==> config.mk <==
export PLATFORM = ihp-sg13g2
export DESIGN_NAME = mmio_uart_tx
export DESIGN_NICKNAME = d
export VERILOG_FILES = /design/src/rtl/uart_pkg.sv /design/src/rtl/sync_fifo.sv /design/src/rtl/mmio_uart_tx.sv
export SDC_FILE = /design/constraint.sdc
export NUM_CORES = 1
export LEC_CHECK = 0
export BUFFER_PORTS_ARGS = -buffer_cell sg13g2_buf_2
export CORE_MARGIN = 20
export CORE_UTILIZATION = 25
export DETAILED_ROUTE_END_ITERATION = 12
export GPL_TIMING_DRIVEN = 0
export PLACE_DENSITY = 0.46
export REMOVE_ABC_BUFFERS = 1
export SYNTH_ARGS = -nofsm -noshare
export SYNTH_HDL_FRONTEND = slang
export SYNTH_SLANG_ARGS = --single-unit
==> constraint.sdc <==
create_clock -name clk -period 1.93 [get_ports clk]
set_clock_uncertainty 0.15 [all_clocks]
set_input_delay 0.386 -clock clk [delete_from_list [all_inputs] [get_ports clk]]
set_output_delay 0.386 -clock clk [all_outputs]
set_load 0.05 [all_outputs]
==> src/rtl/uart_pkg.sv <==
// uart_pkg: shared types and register map for mmio_uart_tx.
// UART_PARITY_EN adds the even-parity frame state.
package uart_pkg;

  typedef enum logic [2:0] {
    ST_IDLE,
    ST_START,
    ST_DATA,
`ifdef UART_PARITY_EN
    ST_PARITY,
`endif
    ST_STOP
  } tx_state_e;

  localparam logic [1:0] UART_TXDATA_OFS = 2'd0;
  localparam logic [1:0] UART_STATUS_OFS = 2'd1;

  localparam int STAT_FULL_BIT  = 0;
  localparam int STAT_EMPTY_BIT = 1;
  localparam int STAT_BUSY_BIT  = 2;
  localparam int STAT_OVF_BIT   = 3;
  localparam int STAT_PAR_BIT   = 4;
  localparam int STAT_CNT_LSB   = 8;

endpackage

==> src/rtl/sync_fifo.sv <==
// sync_fifo: single-clock FIFO with occupancy count.
// Push when full and pop when empty are ignored.
module sync_fifo #(
  parameter int DATA_WIDTH = 8,
  parameter int DEPTH      = 16,
  localparam int AW        = $clog2(DEPTH)
) (
  input  logic                  clk,
  input  logic                  reset,
  input  logic                  push,
  input  logic [DATA_WIDTH-1:0] push_data,
  input  logic                  pop,
  output logic [DATA_WIDTH-1:0] pop_data,
  output logic                  full,
  output logic                  empty,
  output logic [AW:0]           cnt
);

  localparam logic [AW:0] FULL_CNT = (AW+1)'(DEPTH);

  logic [DATA_WIDTH-1:0] mem [DEPTH];
  logic [AW-1:0]         wr_ptr;
  logic [AW-1:0]         rd_ptr;
  logic                  do_push;
  logic                  do_pop;

  assign full     = (cnt == FULL_CNT);
  assign empty    = (cnt == '0);
  assign do_push  = push & ~full;
  assign do_pop   = pop & ~empty;
  assign pop_data = mem[rd_ptr];

  // storage array, written only on an accepted push
  always_ff @(posedge clk) begin
    if (do_push) begin
      mem[wr_ptr] <= push_data;
    end
  end

  // pointers wrap naturally; count tracks push/pop balance
  always_ff @(posedge clk) begin
    if (reset) begin
      wr_ptr <= '0;
      rd_ptr <= '0;
      cnt    <= '0;
    end else begin
      if (do_push) begin
        wr_ptr <= wr_ptr + 1'b1;
      end
      if (do_pop) begin
        rd_ptr <= rd_ptr + 1'b1;
      end
      unique case ({do_push, do_pop})
        2'b10:   cnt <= cnt + 1'b1;
        2'b01:   cnt <= cnt - 1'b1;
        default: cnt <= cnt;
      endcase
    end
  end

endmodule

==> src/rtl/mmio_uart_tx.sv <==
// mmio_uart_tx: store-bus UART transmitter, 8N1 by default.
// Define UART_PARITY_EN for an even-parity bit before stop.
module mmio_uart_tx #(
  parameter int CLKS_PER_BIT = 434,
  parameter int FIFO_DEPTH   = 16,
  parameter int ADDR_WIDTH   = 32,
  parameter int DATA_WIDTH   = 32
) (
  input  logic                  clk,
  input  logic                  reset,
  input  logic [ADDR_WIDTH-1:0] cpu_address,
  input  logic [DATA_WIDTH-1:0] cpu_wdata,
  input  logic                  write_enable,
  input  logic                  read_enable,
  output logic [DATA_WIDTH-1:0] cpu_rdata,
  output logic                  tx,
  output logic                  irq_tx_empty
);

  import uart_pkg::*;

  localparam int CW = $clog2(FIFO_DEPTH) + 1;
  localparam int BW = (CLKS_PER_BIT > 1) ? $clog2(CLKS_PER_BIT) : 1;
  localparam logic [BW-1:0] BAUD_LAST = BW'(CLKS_PER_BIT - 1);

  logic [1:0]            offset;
  logic                  wr_txdata;
  logic                  wr_status;
  logic                  fifo_push;
  logic                  fifo_pop;
  logic [7:0]            fifo_dout;
  logic                  fifo_full;
  logic                  fifo_empty;
  logic [CW-1:0]         fifo_cnt;
  logic                  ovf_q;
  logic [DATA_WIDTH-1:0] status;
  tx_state_e             state_q;
  tx_state_e             state_d;
  logic [BW-1:0]         baud_q;
  logic [BW-1:0]         baud_d;
  logic [2:0]            bit_q;
  logic [2:0]            bit_d;
  logic [7:0]            shift_q;
  logic [7:0]            shift_d;
  logic                  baud_end;
  logic                  busy;
  logic                  unused_addr;
  logic                  unused_wdata;

`ifdef UART_PARITY_EN
  logic                  par_q;
`endif

  assign offset       = cpu_address[3:2];
  assign unused_addr  = ^{cpu_address[ADDR_WIDTH-1:4],
                          cpu_address[1:0]};
  assign unused_wdata = ^cpu_wdata[DATA_WIDTH-1:8];

  // register-map decode for stores
  always_comb begin
    wr_txdata = 1'b0;
    wr_status = 1'b0;
    if (write_enable) begin
      unique case (offset)
        UART_TXDATA_OFS: wr_txdata = 1'b1;
        UART_STATUS_OFS: wr_status = 1'b1;
        default:         ;
      endcase
    end
  end

  assign fifo_push = wr_txdata & ~fifo_full;

  sync_fifo #(
    .DATA_WIDTH (8),
    .DEPTH      (FIFO_DEPTH)
  ) u_fifo (
    .clk       (clk),
    .reset     (reset),
    .push      (fifo_push),
    .push_data (cpu_wdata[7:0]),
    .pop       (fifo_pop),
    .pop_data  (fifo_dout),
    .full      (fifo_full),
    .empty     (fifo_empty),
    .cnt       (fifo_cnt)
  );

  // sticky overflow: a store to a full FIFO drops its byte
  always_ff @(posedge clk) begin
    if (reset) begin
      ovf_q <= 1'b0;
    end else if (wr_status) begin
      ovf_q <= 1'b0;
    end else if (wr_txdata && fifo_full) begin
      ovf_q <= 1'b1;
    end
  end

  assign busy         = (state_q != ST_IDLE);
  assign irq_tx_empty = fifo_empty & ~busy;
  assign baud_end     = (baud_q == BAUD_LAST);

  // STATUS word assembled from live state
  always_comb begin
    status                       = '0;
    status[STAT_CNT_LSB +: CW]   = fifo_cnt;
    status[STAT_OVF_BIT]         = ovf_q;
    status[STAT_BUSY_BIT]        = busy;
    status[STAT_EMPTY_BIT]       = fifo_empty;
    status[STAT_FULL_BIT]        = fifo_full;
`ifdef UART_PARITY_EN
    status[STAT_PAR_BIT]         = 1'b1;
`endif
  end

  // same-cycle load data; zero unless STATUS is read
  always_comb begin
    cpu_rdata = '0;
    if (read_enable && offset == UART_STATUS_OFS) begin
      cpu_rdata = status;
    end
  end

  // serialiser state and counters
  always_ff @(posedge clk) begin
    if (reset) begin
      state_q <= ST_IDLE;
      baud_q  <= '0;
      bit_q   <= '0;
      shift_q <= '0;
    end else begin
      state_q <= state_d;
      baud_q  <= baud_d;
      bit_q   <= bit_d;
      shift_q <= shift_d;
    end
  end

`ifdef UART_PARITY_EN
  // even parity latched with the byte as it leaves the FIFO
  always_ff @(posedge clk) begin
    if (reset) begin
      par_q <= 1'b0;
    end else if (fifo_pop) begin
      par_q <= ^fifo_dout;
    end
  end
`endif

  // next-state: each non-idle state lasts one full bit time
  always_comb begin
    state_d  = state_q;
    baud_d   = baud_q;
    bit_d    = bit_q;
    shift_d  = shift_q;
    fifo_pop = 1'b0;
    unique case (state_q)
      ST_IDLE: begin
        if (!fifo_empty) begin
          fifo_pop = 1'b1;
          shift_d  = fifo_dout;
          baud_d   = '0;
          state_d  = ST_START;
        end
      end
      ST_START: begin
        if (baud_end) begin
          baud_d  = '0;
          bit_d   = '0;
          state_d = ST_DATA;
        end else begin
          baud_d = baud_q + 1'b1;
        end
      end
      ST_DATA: begin
        if (baud_end) begin
          baud_d  = '0;
          shift_d = {1'b0, shift_q[7:1]};
          if (bit_q == 3'd7) begin
`ifdef UART_PARITY_EN
            state_d = ST_PARITY;
`else
            state_d = ST_STOP;
`endif
          end else begin
            bit_d = bit_q + 3'd1;
          end
        end else begin
          baud_d = baud_q + 1'b1;
        end
      end
`ifdef UART_PARITY_EN
      ST_PARITY: begin
        if (baud_end) begin
          baud_d  = '0;
          state_d = ST_STOP;
        end else begin
          baud_d = baud_q + 1'b1;
        end
      end
`endif
      ST_STOP: begin
        if (baud_end) begin
          baud_d = '0;
          if (!fifo_empty) begin
            fifo_pop = 1'b1;
            shift_d  = fifo_dout;
            state_d  = ST_START;
          end else begin
            state_d = ST_IDLE;
          end
        end else begin
          baud_d = baud_q + 1'b1;
        end
      end
      default: state_d = ST_IDLE;
    endcase
  end

  // line level decoded from the current state
  always_comb begin
    tx = 1'b1;
    unique case (state_q)
      ST_START: tx = 1'b0;
      ST_DATA:  tx = shift_q[0];
`ifdef UART_PARITY_EN
      ST_PARITY: tx = par_q;
`endif
      default:  tx = 1'b1;
    endcase
  end

endmodule

Word level (Yosys, flattened, before mapping)
Memory sizes are Yosys's and may differ from the RTL's. A register that Yosys moved wholly into a read port is not among the register bits. Cells that the tools add are included.

Memory bits (writable): 128. Register bits: 37. Bits of input ports: 68. Memories kept: 1. Logic and storage cells: 85. Output and inout bits: 34.

Memory list: u_fifo.mem (words 16, bits a word 8, read ports 1, clocked after Yosys merged registers in 1, wr ports 1, RTL line sync_fifo.sv:21) `logic [DATA_WIDTH-1:0] mem [DEPTH];`.

Equal/unequal tests: 15. Multiplexer cells: 32. Bitwise operators: 7. Reductions and logical operators: 16. $add $sub $neg: 6.

Operators by type and width (number): $mux W3 (8); $mux W8 (3); $pmux W8 S3 (1); $mux W9 (2); $pmux W9 S2 (1); $mux W13 (1); $ne A2 B2 Y1 const B (6); $pmux W3 S4 (1); $pmux W5 S2 (1); $add A9 B1 Y9 const B (1); $eq A9 B9 Y1 const B (1); $mux W1 (9); $add A4 B1 Y4 const B (2); $mux W4 (2); $eq A3 B2 Y1 const B (2); $pmux W3 S2 (1); $reduce_bool A2 Y1 (3); $reduce_bool A3 Y1 (2); $add A5 B1 Y5 const B (1); $eq A5 B5 Y1 const B (1); $logic_not A5 Y1 (1); $reduce_and A5 Y1 (1); $sub A5 B1 Y5 const B (1); $and A1 B1 Y1 (4); other kinds (15) (20).

Logic depth before layout (Yosys ltp)
Gate-level depths: netlist of run 1.

Depth after elaboration: 7. Depth in mapped cells: 9. Depth with buffers taken out: 5.

Hierarchy
Synthesis of run 1 repeated with hierarchy kept, for this count alone.

Cells, all modules: 727. Area, all modules: 15650.3 sq um.

Modules (own cells, without submodules): sync_fifo (cells each 495, area an instance 12540.5 sq um, seq. area each 7103.4 sq um, instances 1); mmio_uart_tx (cells each 232, area an instance 3109.8 sq um, seq. area each 1126.7 sq um, instances 1).

Worst setup path after synthesis of run 1
No wires, ideal clock.

Path type: register -> output. From: register state_q[1]. To: output tx. Cell stages (with the launch flop): 7. Path buffers: 3. Required time: 1.394 ns. Arrival: 1.042 ns. Slack: 0.352 ns. Cell sequence: dfrbpq_1 > buf_1 > nor2b_1 > buf_1 > buf_1 > nor2b_1 > a21oi_1.

Cells in the longest elaborated chain, start to end: 2.

RTL lines: from (decl) (RTL line mmio_uart_tx.sv:37) `tx_state_e state_q;`; from (signal assigned) (RTL line mmio_uart_tx.sv:133) `state_q <= state_d;`; $eq A3 B2 Y1 / $eq A3 B1 Y1 (equally long branches) (RTL line mmio_uart_tx.sv:224) `unique case (state_q)`; $pmux W1 S2 (*) (RTL line mmio_uart_tx.sv:224); to (decl) (RTL line mmio_uart_tx.sv:16) `output logic tx,`.

Mark *: on every way between the ends. The rest lies on a longest branch, timed or not.

Final worst setup path of run 1
From: register u_fifo.cnt[1]. To: memory u_fifo.mem[6][4].

Cells in the longest elaborated chain, start to end: 6.

RTL lines: from (decl) (RTL line sync_fifo.sv:16) `output logic [AW:0] cnt`; from (signal assigned) (RTL line sync_fifo.sv:54) `2'b10: cnt <= cnt + 1'b1;`; from (signal assigned) (RTL line sync_fifo.sv:55) `2'b01: cnt <= cnt - 1'b1;`; from (signal assigned) (RTL line sync_fifo.sv:56) `default: cnt <= cnt;`; $eq A5 B5 Y1 (*) (RTL line sync_fifo.sv:27) `assign full = (cnt == FULL_CNT);`; $not A1 Y1 (*) (RTL line sync_fifo.sv:29, mmio_uart_tx.sv:72); $and A1 B1 Y1 (RTL line mmio_uart_tx.sv:72) `assign fifo_push = wr_txdata & ~fifo_full;`; $and A1 B1 Y1 (*) (RTL line sync_fifo.sv:29) `assign do_push = push & ~full;`; $mux W1 (*) (RTL line sync_fifo.sv:35) `if (do_push) begin`; $mux W1 (not written as such) (*) (RTL line sync_fifo.sv:36) `mem[wr_ptr] <= push_data;`; to (decl) (RTL line sync_fifo.sv:21).

Marked as above.

==> qor.log, run 1 <==
qor: run_status.outcome complete, but fails checks
qor: run_status.failed_checks max-fanout violations
qor: place.port_buffer_count 24
qor: critical_path.critical_path_depth 7
qor: detailed_routing.metal2Wirelength 14,270 um
qor: sta.hold_violations 0
qor: critical_path.startpoint u_fifo.cnt[1]$_SDFFE_PP0P_
qor: layout.fillerInstances 3,876
qor: job.drv_cap 0
qor: cts.cts-root-to-sink-buffers 3
qor: power.vdd_ir_drop_max 5.250 mV
qor: layout.flow.area_growth_from_synthesis 19.64%
qor: synth.ys_ff_latch 168
qor: critical_path.critical_path.startpoint_type flop
qor: power.pwr-share-seq 49.3%
qor: global_route.largest_net_degree_at_the_start_of_global_routing 17
qor: worst_hold_path.min_path_type input port to flop
qor: detailed_routing.wirelength 28,550 um
qor: critical_path.worst-setup-path-type flop to flop
qor: critical_path.cp-endpoint u_fifo.mem[6][4]$_DFFE_PP_
qor: sta.layout_min_cycle_time 1.827 ns
qor: synth.syn-mean-instance-area 22.29 um^2
qor: cts.clock_tree_from_tritoncts built
qor: layout.number_of_cells_in_the_finished_layout_apart_from_fillers 933
qor: global_route.vias_in_the_first_global_route 5,904
qor: layout.multi_input_comb_area 6127 um^2
qor: critical_path.timing.critical_path.fanout_max 8
qor: die.start_util 25.59%
qor: sta.layout_worst_path_cycle_share 94.64%
qor: place.placed_cells 857
qor: cts.cts_made_buffers 49
qor: global_route.grt.overflow.total 0
qor: sta.unrepaired_setup_endpoints_after_global_routing true
qor: die.num_rows 64
qor: power.pwr-share-clk 34.7%
qor: cts.clock_tree.root_cell sg13g2_buf_8
qor: synth.mapped_area 15,270 um^2
qor: die.die_y 287.2 um
qor: detailed_routing.routed_antenna_nets 0
qor: die.fp.dieArea 82,460 um^2
qor: detailed_routing.route.metal3.wl 14,160 um
qor: critical_path.reg2regPathDepth 7
qor: die.core-area 59,690 um^2
qor: critical_path.path_delay_family simple AND/OR/NAND/NOR gates
qor: critical_path.worst_ep_required_time 2.03 ns
qor: layout.nets 995
qor: global_route.grt_use_total 4.675%
qor: layout.layout.core_utilization 30.61%
qor: worst_hold_path.min_from cpu_wdata[6]
qor: layout.sequential_cell_area 8232 um^2
qor: layout.antenna_cells_inserted 0
qor: critical_path.critical-path-max-stage-delay 0.46 ns
qor: synth.synth_most_common_cell sg13g2_dfrbpq_1
qor: place.place.detailed.hpwl 20,360 um
qor: synth.top_post_synthesis_cells_by_count sg13g2_dfrbpq_1, sg13g2_mux2_1, sg13g2_buf_1, sg13g2_a21oi_1, sg13g2_mux4_1
qor: die.floorplan.io_pins 102
qor: power.power.share.combinational 16.0%
qor: sta.slew_viol_final 0
qor: global_route.number_of_antenna_violations_at_the_first_check_in_global_routing 0
qor: synth.dominantRegCellSynth sg13g2_dfrbpq_1
qor: detailed_routing.detailroute.via_count 5,409
qor: power.switchingPower 2204 uW
qor: critical_path.critPathSlowestCell sg13g2_nand2_1
qor: detailed_routing.routed-wl-metal4 118 um
qor: sta.fanout_violations 1
qor: critical_path.r2r-end u_fifo.mem[6][4]$_DFFE_PP_
qor: place.gp_congestion 0.4664
qor: power.cellLeakagePower 2.683 uW
qor: place.placement_cell_area 16,360 um^2
qor: sta.fmax 0.5475 GHz
qor: synth.synthDistinctLibCells 39
qor: synth.synth_area_leaders sg13g2_dfrbpq_1, sg13g2_mux2_1, sg13g2_mux4_1
qor: die.horiz_die_dim 287.2 um
qor: synth.yosys_warnings 1
qor: power.p_sw_share 20.97%
qor: critical_path.reg2reg_setup_slack 0.10 ns
qor: detailed_routing.topRoutingLayerUsed Metal5
qor: sta.max-slew-margin-rel 80.42%
qor: layout.fin_area 18,270 um^2
qor: power.internal-power 8304 uW
qor: detailed_routing.drt_pass1_iterations 5
qor: cts.htree_levels 5
qor: sta.transition_time_at_the_pin_with_the_least_slew_margin 0.4909 ns
qor: cts.worstSkewPairLatency 0.38 ns
qor: layout.final_layout_size_suffix_gt1_share 12.22%
qor: sta.final-setup-viol-count 0
qor: detailed_routing.dr.first_iter.drc_count 220
qor: synth.syn_inst 685
qor: critical_path.cp_data_arrival_time 1.93 ns
qor: cts.tritoncts_num_sinks 168
qor: detailed_routing.per_cell_via_count_in_the_routed_design 5.797
qor: critical_path.regToRegStartpoint u_fifo.cnt[1]$_SDFFE_PP0P_
qor: power.powerDensity 575.3 nW/um^2
qor: cts.path_clk_slew 0.03 ns
qor: synth.seq_area_frac_synth 53.89%
qor: critical_path.crit_path_cell_trace nor4_2 > buf_4 > and2_1 > buf_2 > nor3_2 > nand2_1 > mux2_1
qor: critical_path.buffers_inverters_on_critical_path 2
qor: die.num_tap_cells 0
qor: detailed_routing.remaining_drc_errors 0
qor: critical_path.cp-end-kind flop
qor: global_route.grt_first_pass_wirelength 43,250 um
qor: detailed_routing.routedWlPerCell 30.60 um
qor: synth.synth_top_area_share 53.89%
qor: synth.synth.largest_area_cell sg13g2_dfrbpq_1
power by group through the flow:
stage,sequential [uW],clock [uW],combinational [uW]
after floorplan,5270,0,1020
after global placement,5360,0,1360
after detailed placement,5220,0,1550
after CTS,5180,3710,1650
after global routing,5200,3870,1860
final,5180,3650,1690
sequential cells by signal, summed over array words and instances (netlist names), named ones only:
register / count
baud_q: 9
state_q: 2
shift_q: 8
bit_q: 3
ovf_q: 1
u_fifo.mem: 128
u_fifo.rd_ptr: 4
u_fifo.cnt: 5
u_fifo.wr_ptr: 4
cell families after synthesis:
logic type                Yosys count  synth area share, %
DFF                               168                53.89
AOI/OAI and AO/OA                  77                5.212
xor gates and xnor gates            5               0.4752
and+or+nand+nor                   161                9.707
other                               2              0.09505
buffers and inverters             102                6.107
muxes                             170                24.51
repair_timing:
item / CTS / global route
setup endpoints to repair: 136 / 29
setup buffers: 16 / 3
hold buffers: 0 / 0
gates resized for setup: 18 / 12
pin swaps: 10 / 2
per-layer routing:
| metal | vias to the layer above | track usage (%) |
|---|---|---|
| Metal1 | 2909 | - |
| Metal2 | 2461 | 10.48 |
| Metal3 | 37 | 8.389 |
| Metal4 | 2 | 0 |
| Metal5 | - | 0 |
per-stage QoR:
stage | hold WS [ns] | setup slack (ns) | setup TNS, ns | power (uW)
final | 0.08932 | 0.1035 | 0 | 10510
after detailed placement | 0.1306 | -0.4689 | -30.09 | 6769
after floorplan | 0.1106 | -0.1364 | -1.047 | 6291
after global routing | 0.06853 | -0.02246 | -0.1084 | 10920
after global placement | 0.1277 | -0.9003 | -25.69 | 6727
after CTS | 0.07091 | 0.02468 | 0 | 10530
cell type report:
type / count / share of cell area, %
Clock inverter: 8 / 0.2383
Timing Repair Buffer: 95 / 5.084
Tie cell: 191 / 7.587
Clock buffer: 49 / 8.232
Multi-Input combinational cell: 413 / 33.54
Sequential cell: 168 / 45.05
Inverter: 9 / 0.2681
worst min path at each step:
| stage | end | slack, ns | depth (start not counted) |
|---|---|---|---|
| 4_1_cts | u_fifo.mem[14][6]$_DFFE_PP_ | 0.07 | 2 |
| 3_3_place_gp | ovf_q$_SDFFE_PP0P_ | 0.13 | 2 |
| 5_1_grt | u_fifo.mem[14][6]$_DFFE_PP_ | 0.07 | 2 |
| 2_1_floorplan | ovf_q$_SDFFE_PP0P_ | 0.11 | 2 |
| 3_5_place_dp | ovf_q$_SDFFE_PP0P_ | 0.13 | 2 |
| 6_report | u_fifo.mem[14][6]$_DFFE_PP_ | 0.09 | 2 |
cell usage in the layout, fill, tap and decap left out, drive strengths merged, types with 3 or more instances in the layout:
cell    instances
nand3b          3
a221oi         11
nand2          32
nor2b          19
nand3          18
and2           13
mux4           33
nand4           6
dfrbpq        168
nor2           30
a22oi          14
inv            17
tielo          23
xnor2           4
nor3           21
or2             4
tiehi         168
mux2          137
nor4            5
and4            4
o21ai          16
buf           144
a21oi          34
(Power assumes the default switching activity.)
==> inputs of run 2 (changes only) <==
CORE_UTILIZATION = 58   (was 25)
PLACE_DENSITY = 0.87   (was 0.46)
==> run 2 against run 1 <==
  * The flow still finishes with violations (max-fanout violations)
  * Final cell count shrank 0.54%
  * Routed wire length decreased by 6.4%
  * Global-route usage rose by 4.1 points
  * Clock-buffer cell count unchanged
  * Critical endpoint is now irq_tx_empty
==> qor.log, run 2 (synthesized netlist as in run 1, its figures left out) <==
qor: sta.final-setup-viol-count 0 [unchanged]
qor: layout.fillerInstances 1,016 [was 3,876]
qor: detailed_routing.drt_pass1_iterations 5 [unchanged]
qor: die.fp.dieArea 40,910 um^2 [was 82,460 um^2]
qor: die.die_y 202.3 um [was 287.2 um]
qor: power.vdd_ir_drop_max 8.233 mV [was 5.250 mV]
qor: cts.htree_levels 5 [unchanged]
qor: place.port_buffer_count 24 [unchanged]
qor: job.drv_cap 0 [unchanged]
qor: detailed_routing.routed-wl-metal4 904 um [was 118 um]
qor: sta.layout_min_cycle_time 1.860 ns [was 1.827 ns]
qor: worst_hold_path.min_from cpu_wdata[7] [was cpu_wdata[6]]
qor: detailed_routing.routed_antenna_nets 0 [unchanged]
qor: detailed_routing.dr.first_iter.drc_count 329 [was 220]
qor: critical_path.cp_data_arrival_time 1.32 ns [was 1.93 ns]
qor: layout.final_layout_size_suffix_gt1_share 11.75% [was 12.22%]
qor: cts.clock_tree_from_tritoncts built [unchanged]
qor: layout.largest_register_ff_count 128 [unchanged]
qor: cts.tritoncts_num_sinks 168 [unchanged]
qor: place.gp_congestion 0.5160 [was 0.4664]
qor: worst_hold_path.min_path_type input port to flop [unchanged]
qor: die.horiz_die_dim 202.3 um [was 287.2 um]
qor: detailed_routing.metal2Wirelength 14,800 um [was 14,270 um]
qor: critical_path.r2r-end u_fifo.mem[1][6]$_DFFE_PP_ [was u_fifo.mem[6][4]$_DFFE_PP_]
qor: critical_path.regToRegStartpoint u_fifo.cnt[0]$_SDFFE_PP0P_ [was u_fifo.cnt[1]$_SDFFE_PP0P_]
qor: cts.cts_made_buffers 49 [unchanged]
qor: layout.nets 990 [was 995]
qor: detailed_routing.per_cell_via_count_in_the_routed_design 6.131 [was 5.797]
qor: die.core-area 25,680 um^2 [was 59,690 um^2]
qor: critical_path.worst-setup-path-type flop to output pin [was flop to flop]
qor: sta.fanout_violations 1 [unchanged]
qor: critical_path.cp-end-kind output pin [was flop]
qor: global_route.largest_net_degree_at_the_start_of_global_routing 17 [unchanged]
qor: die.num_tap_cells 0 [unchanged]
qor: detailed_routing.routedWlPerCell 28.78 um [was 30.60 um]
qor: layout.antenna_cells_inserted 0 [unchanged]
qor: global_route.vias_in_the_first_global_route 5,802 [was 5,904]
qor: global_route.grt_first_pass_wirelength 41,490 um [was 43,250 um]
qor: die.start_util 59.47% [was 25.59%]
qor: sta.fmax 0.5377 GHz [was 0.5475 GHz]
qor: die.num_rows 42 [was 64]
qor: sta.hold_violations 0 [unchanged]
qor: layout.registers.top_by_ff_count u_fifo.mem [unchanged]
qor: layout.fin_area 18,160 um^2 [was 18,270 um^2]
qor: detailed_routing.remaining_drc_errors 0 [unchanged]
qor: layout.most_common_cell_after_layout_fill_and_taps_aside sg13g2_tiehi [unchanged]
qor: detailed_routing.route.metal3.wl 11,000 um [was 14,160 um]
qor: critical_path.reg2reg_setup_slack 0.09 ns [was 0.10 ns]
qor: sta.max-slew-margin-rel 77.32% [was 80.42%]
qor: detailed_routing.wirelength 26,710 um [was 28,550 um]
qor: power.cellLeakagePower 0.6063 uW [was 2.683 uW]
qor: place.placement_cell_area 16,370 um^2 [was 16,360 um^2]
qor: power.powerDensity 575.1 nW/um^2 [was 575.3 nW/um^2]
qor: global_route.grt.overflow.total 0 [unchanged]
qor: sta.layout_worst_path_cycle_share 96.36% [was 94.64%]
qor: critical_path.startpoint u_fifo.cnt[0]$_SDFFE_PP0P_ [was u_fifo.cnt[1]$_SDFFE_PP0P_]
qor: cts.worstSkewPairLatency 0.37 ns [was 0.38 ns]
qor: sta.transition_time_at_the_pin_with_the_least_slew_margin 0.5688 ns [was 0.4909 ns]
qor: run_status.failed_checks max-fanout violations [unchanged]
qor: global_route.grt_use_total 8.736% [was 4.675%]
qor: die.floorplan.io_pins 102 [unchanged]
qor: layout.flow.area_growth_from_synthesis 18.93% [was 19.64%]
qor: worst_hold_path.holdPathEnd u_fifo.mem[15][7]$_DFFE_PP_ [was u_fifo.mem[14][6]$_DFFE_PP_]
qor: critical_path.reg2regPathDepth 8 [was 7]
qor: global_route.number_of_antenna_violations_at_the_first_check_in_global_routing 0 [unchanged]
qor: power.totalPowerFinal 10,440 uW [was 10,510 uW]
qor: worst_hold_path.worst_hold_path.num_cells 2 [unchanged]
qor: run_status.outcome complete, but fails checks [unchanged]
qor: cts.cts-root-to-sink-buffers 3 [unchanged]
qor: critical_path.critical_path.startpoint_type flop [unchanged]
qor: layout.reg.largest.list u_fifo.mem: 128 flops, baud_q: 9 flops, shift_q: 8 flops [unchanged]
qor: critical_path.worst_ep_required_time 1.39 ns [was 2.03 ns]
qor: sta.whs 0.09147 ns [was 0.08932 ns]
qor: place.place.detailed.hpwl 18,820 um [was 20,360 um]
qor: cts.path_clk_slew 0.03 ns [about the same]
qor: critical_path.timing.critical_path.fanout_max 8 [unchanged]
qor: detailed_routing.detailroute.via_count 5,690 [was 5,409]
qor: layout.final_cell_mix sg13g2_tiehi, sg13g2_dfrbpq_1, sg13g2_mux2_1 [unchanged]
qor: sta.slew_viol_final 0 [unchanged]
qor: cts.clock_tree.root_cell sg13g2_buf_8 [unchanged]
-- run 2: per-layer routing --
metal	GRT usage (%)	part of all wire (%)
Metal2	22.96	55
Metal3	13.01	41
Metal4	0.1287	3.4
Metal5	0	0
-- run 2: repair_timing --
item / in CTS / in global routing
setup buffers: 8 / 4
endpoints found under the setup margin: 109 / 81
gates resized for setup: 18 / 14
pin swaps: 5 / 5
gates cloned: 0 / 0
hold buffers: 0 / 0
-- run 2: cell type report --
type / instances / area [um^2] / area share [%]
Sequential cell: 168 / 8232 / 45.32
Multi-Input combinational cell: 413 / 6134 / 33.78
Clock inverter: 8 / 43.55 / 0.2398
Tie cell: 191 / 1386 / 7.632
Inverter: 9 / 48.99 / 0.2697
Clock buffer: 49 / 1504 / 8.282
Timing Repair Buffer: 90 / 812.9 / 4.476
-- run 2: power breakdown --
group	internal [uW]	switching, uW	total (uW)
Sequential	5070	109	5180
Clock	2470	1150	3620
Combinational	722	921	1640
-- run 2: how the worst max path moves through the flow --
stage,end,depth (start not counted),slack [ns]
3_3_place_gp,shift_q[3]$_SDFFE_PP0P_,5,-0.67
2_1_floorplan,shift_q[0]$_SDFFE_PP0P_,5,-0.14
6_report,irq_tx_empty,6,0.07
3_5_place_dp,u_fifo.mem[13][0]$_DFFE_PP_,8,-0.31
4_1_cts,cpu_rdata[0],6,0.003
5_1_grt,u_fifo.mem[1][7]$_DFFE_PP_,8,-0.005
-- run 2: critical path: stages (launching register included) --
cell,delay (ns)
sg13g2_dfrbpq_1,0.18
sg13g2_buf_2,0.12
sg13g2_nor4_2,0.23
sg13g2_nand2_2,0.09
sg13g2_buf_4,0.09
sg13g2_nor2_2,0.09
sg13g2_buf_4,0.16
-- run 2: metrics by stage --
| step | worst slack, ns | TNS (ns) | util [%] | instances |
|---|---|---|---|---|
| floorplan | -0.1364 | -1.047 | - | 781 |
| global placement | -0.6656 | -7.685 | 62.22 | 805 |
| detailed placement | -0.3145 | -13.51 | 63.74 | 859 |
| CTS | 0.003167 | 0 | 70.32 | 924 |
| global route | -0.005425 | -0.009724 | 70.72 | 928 |
| finish | 0.07029 | 0 | 70.72 | 928 |
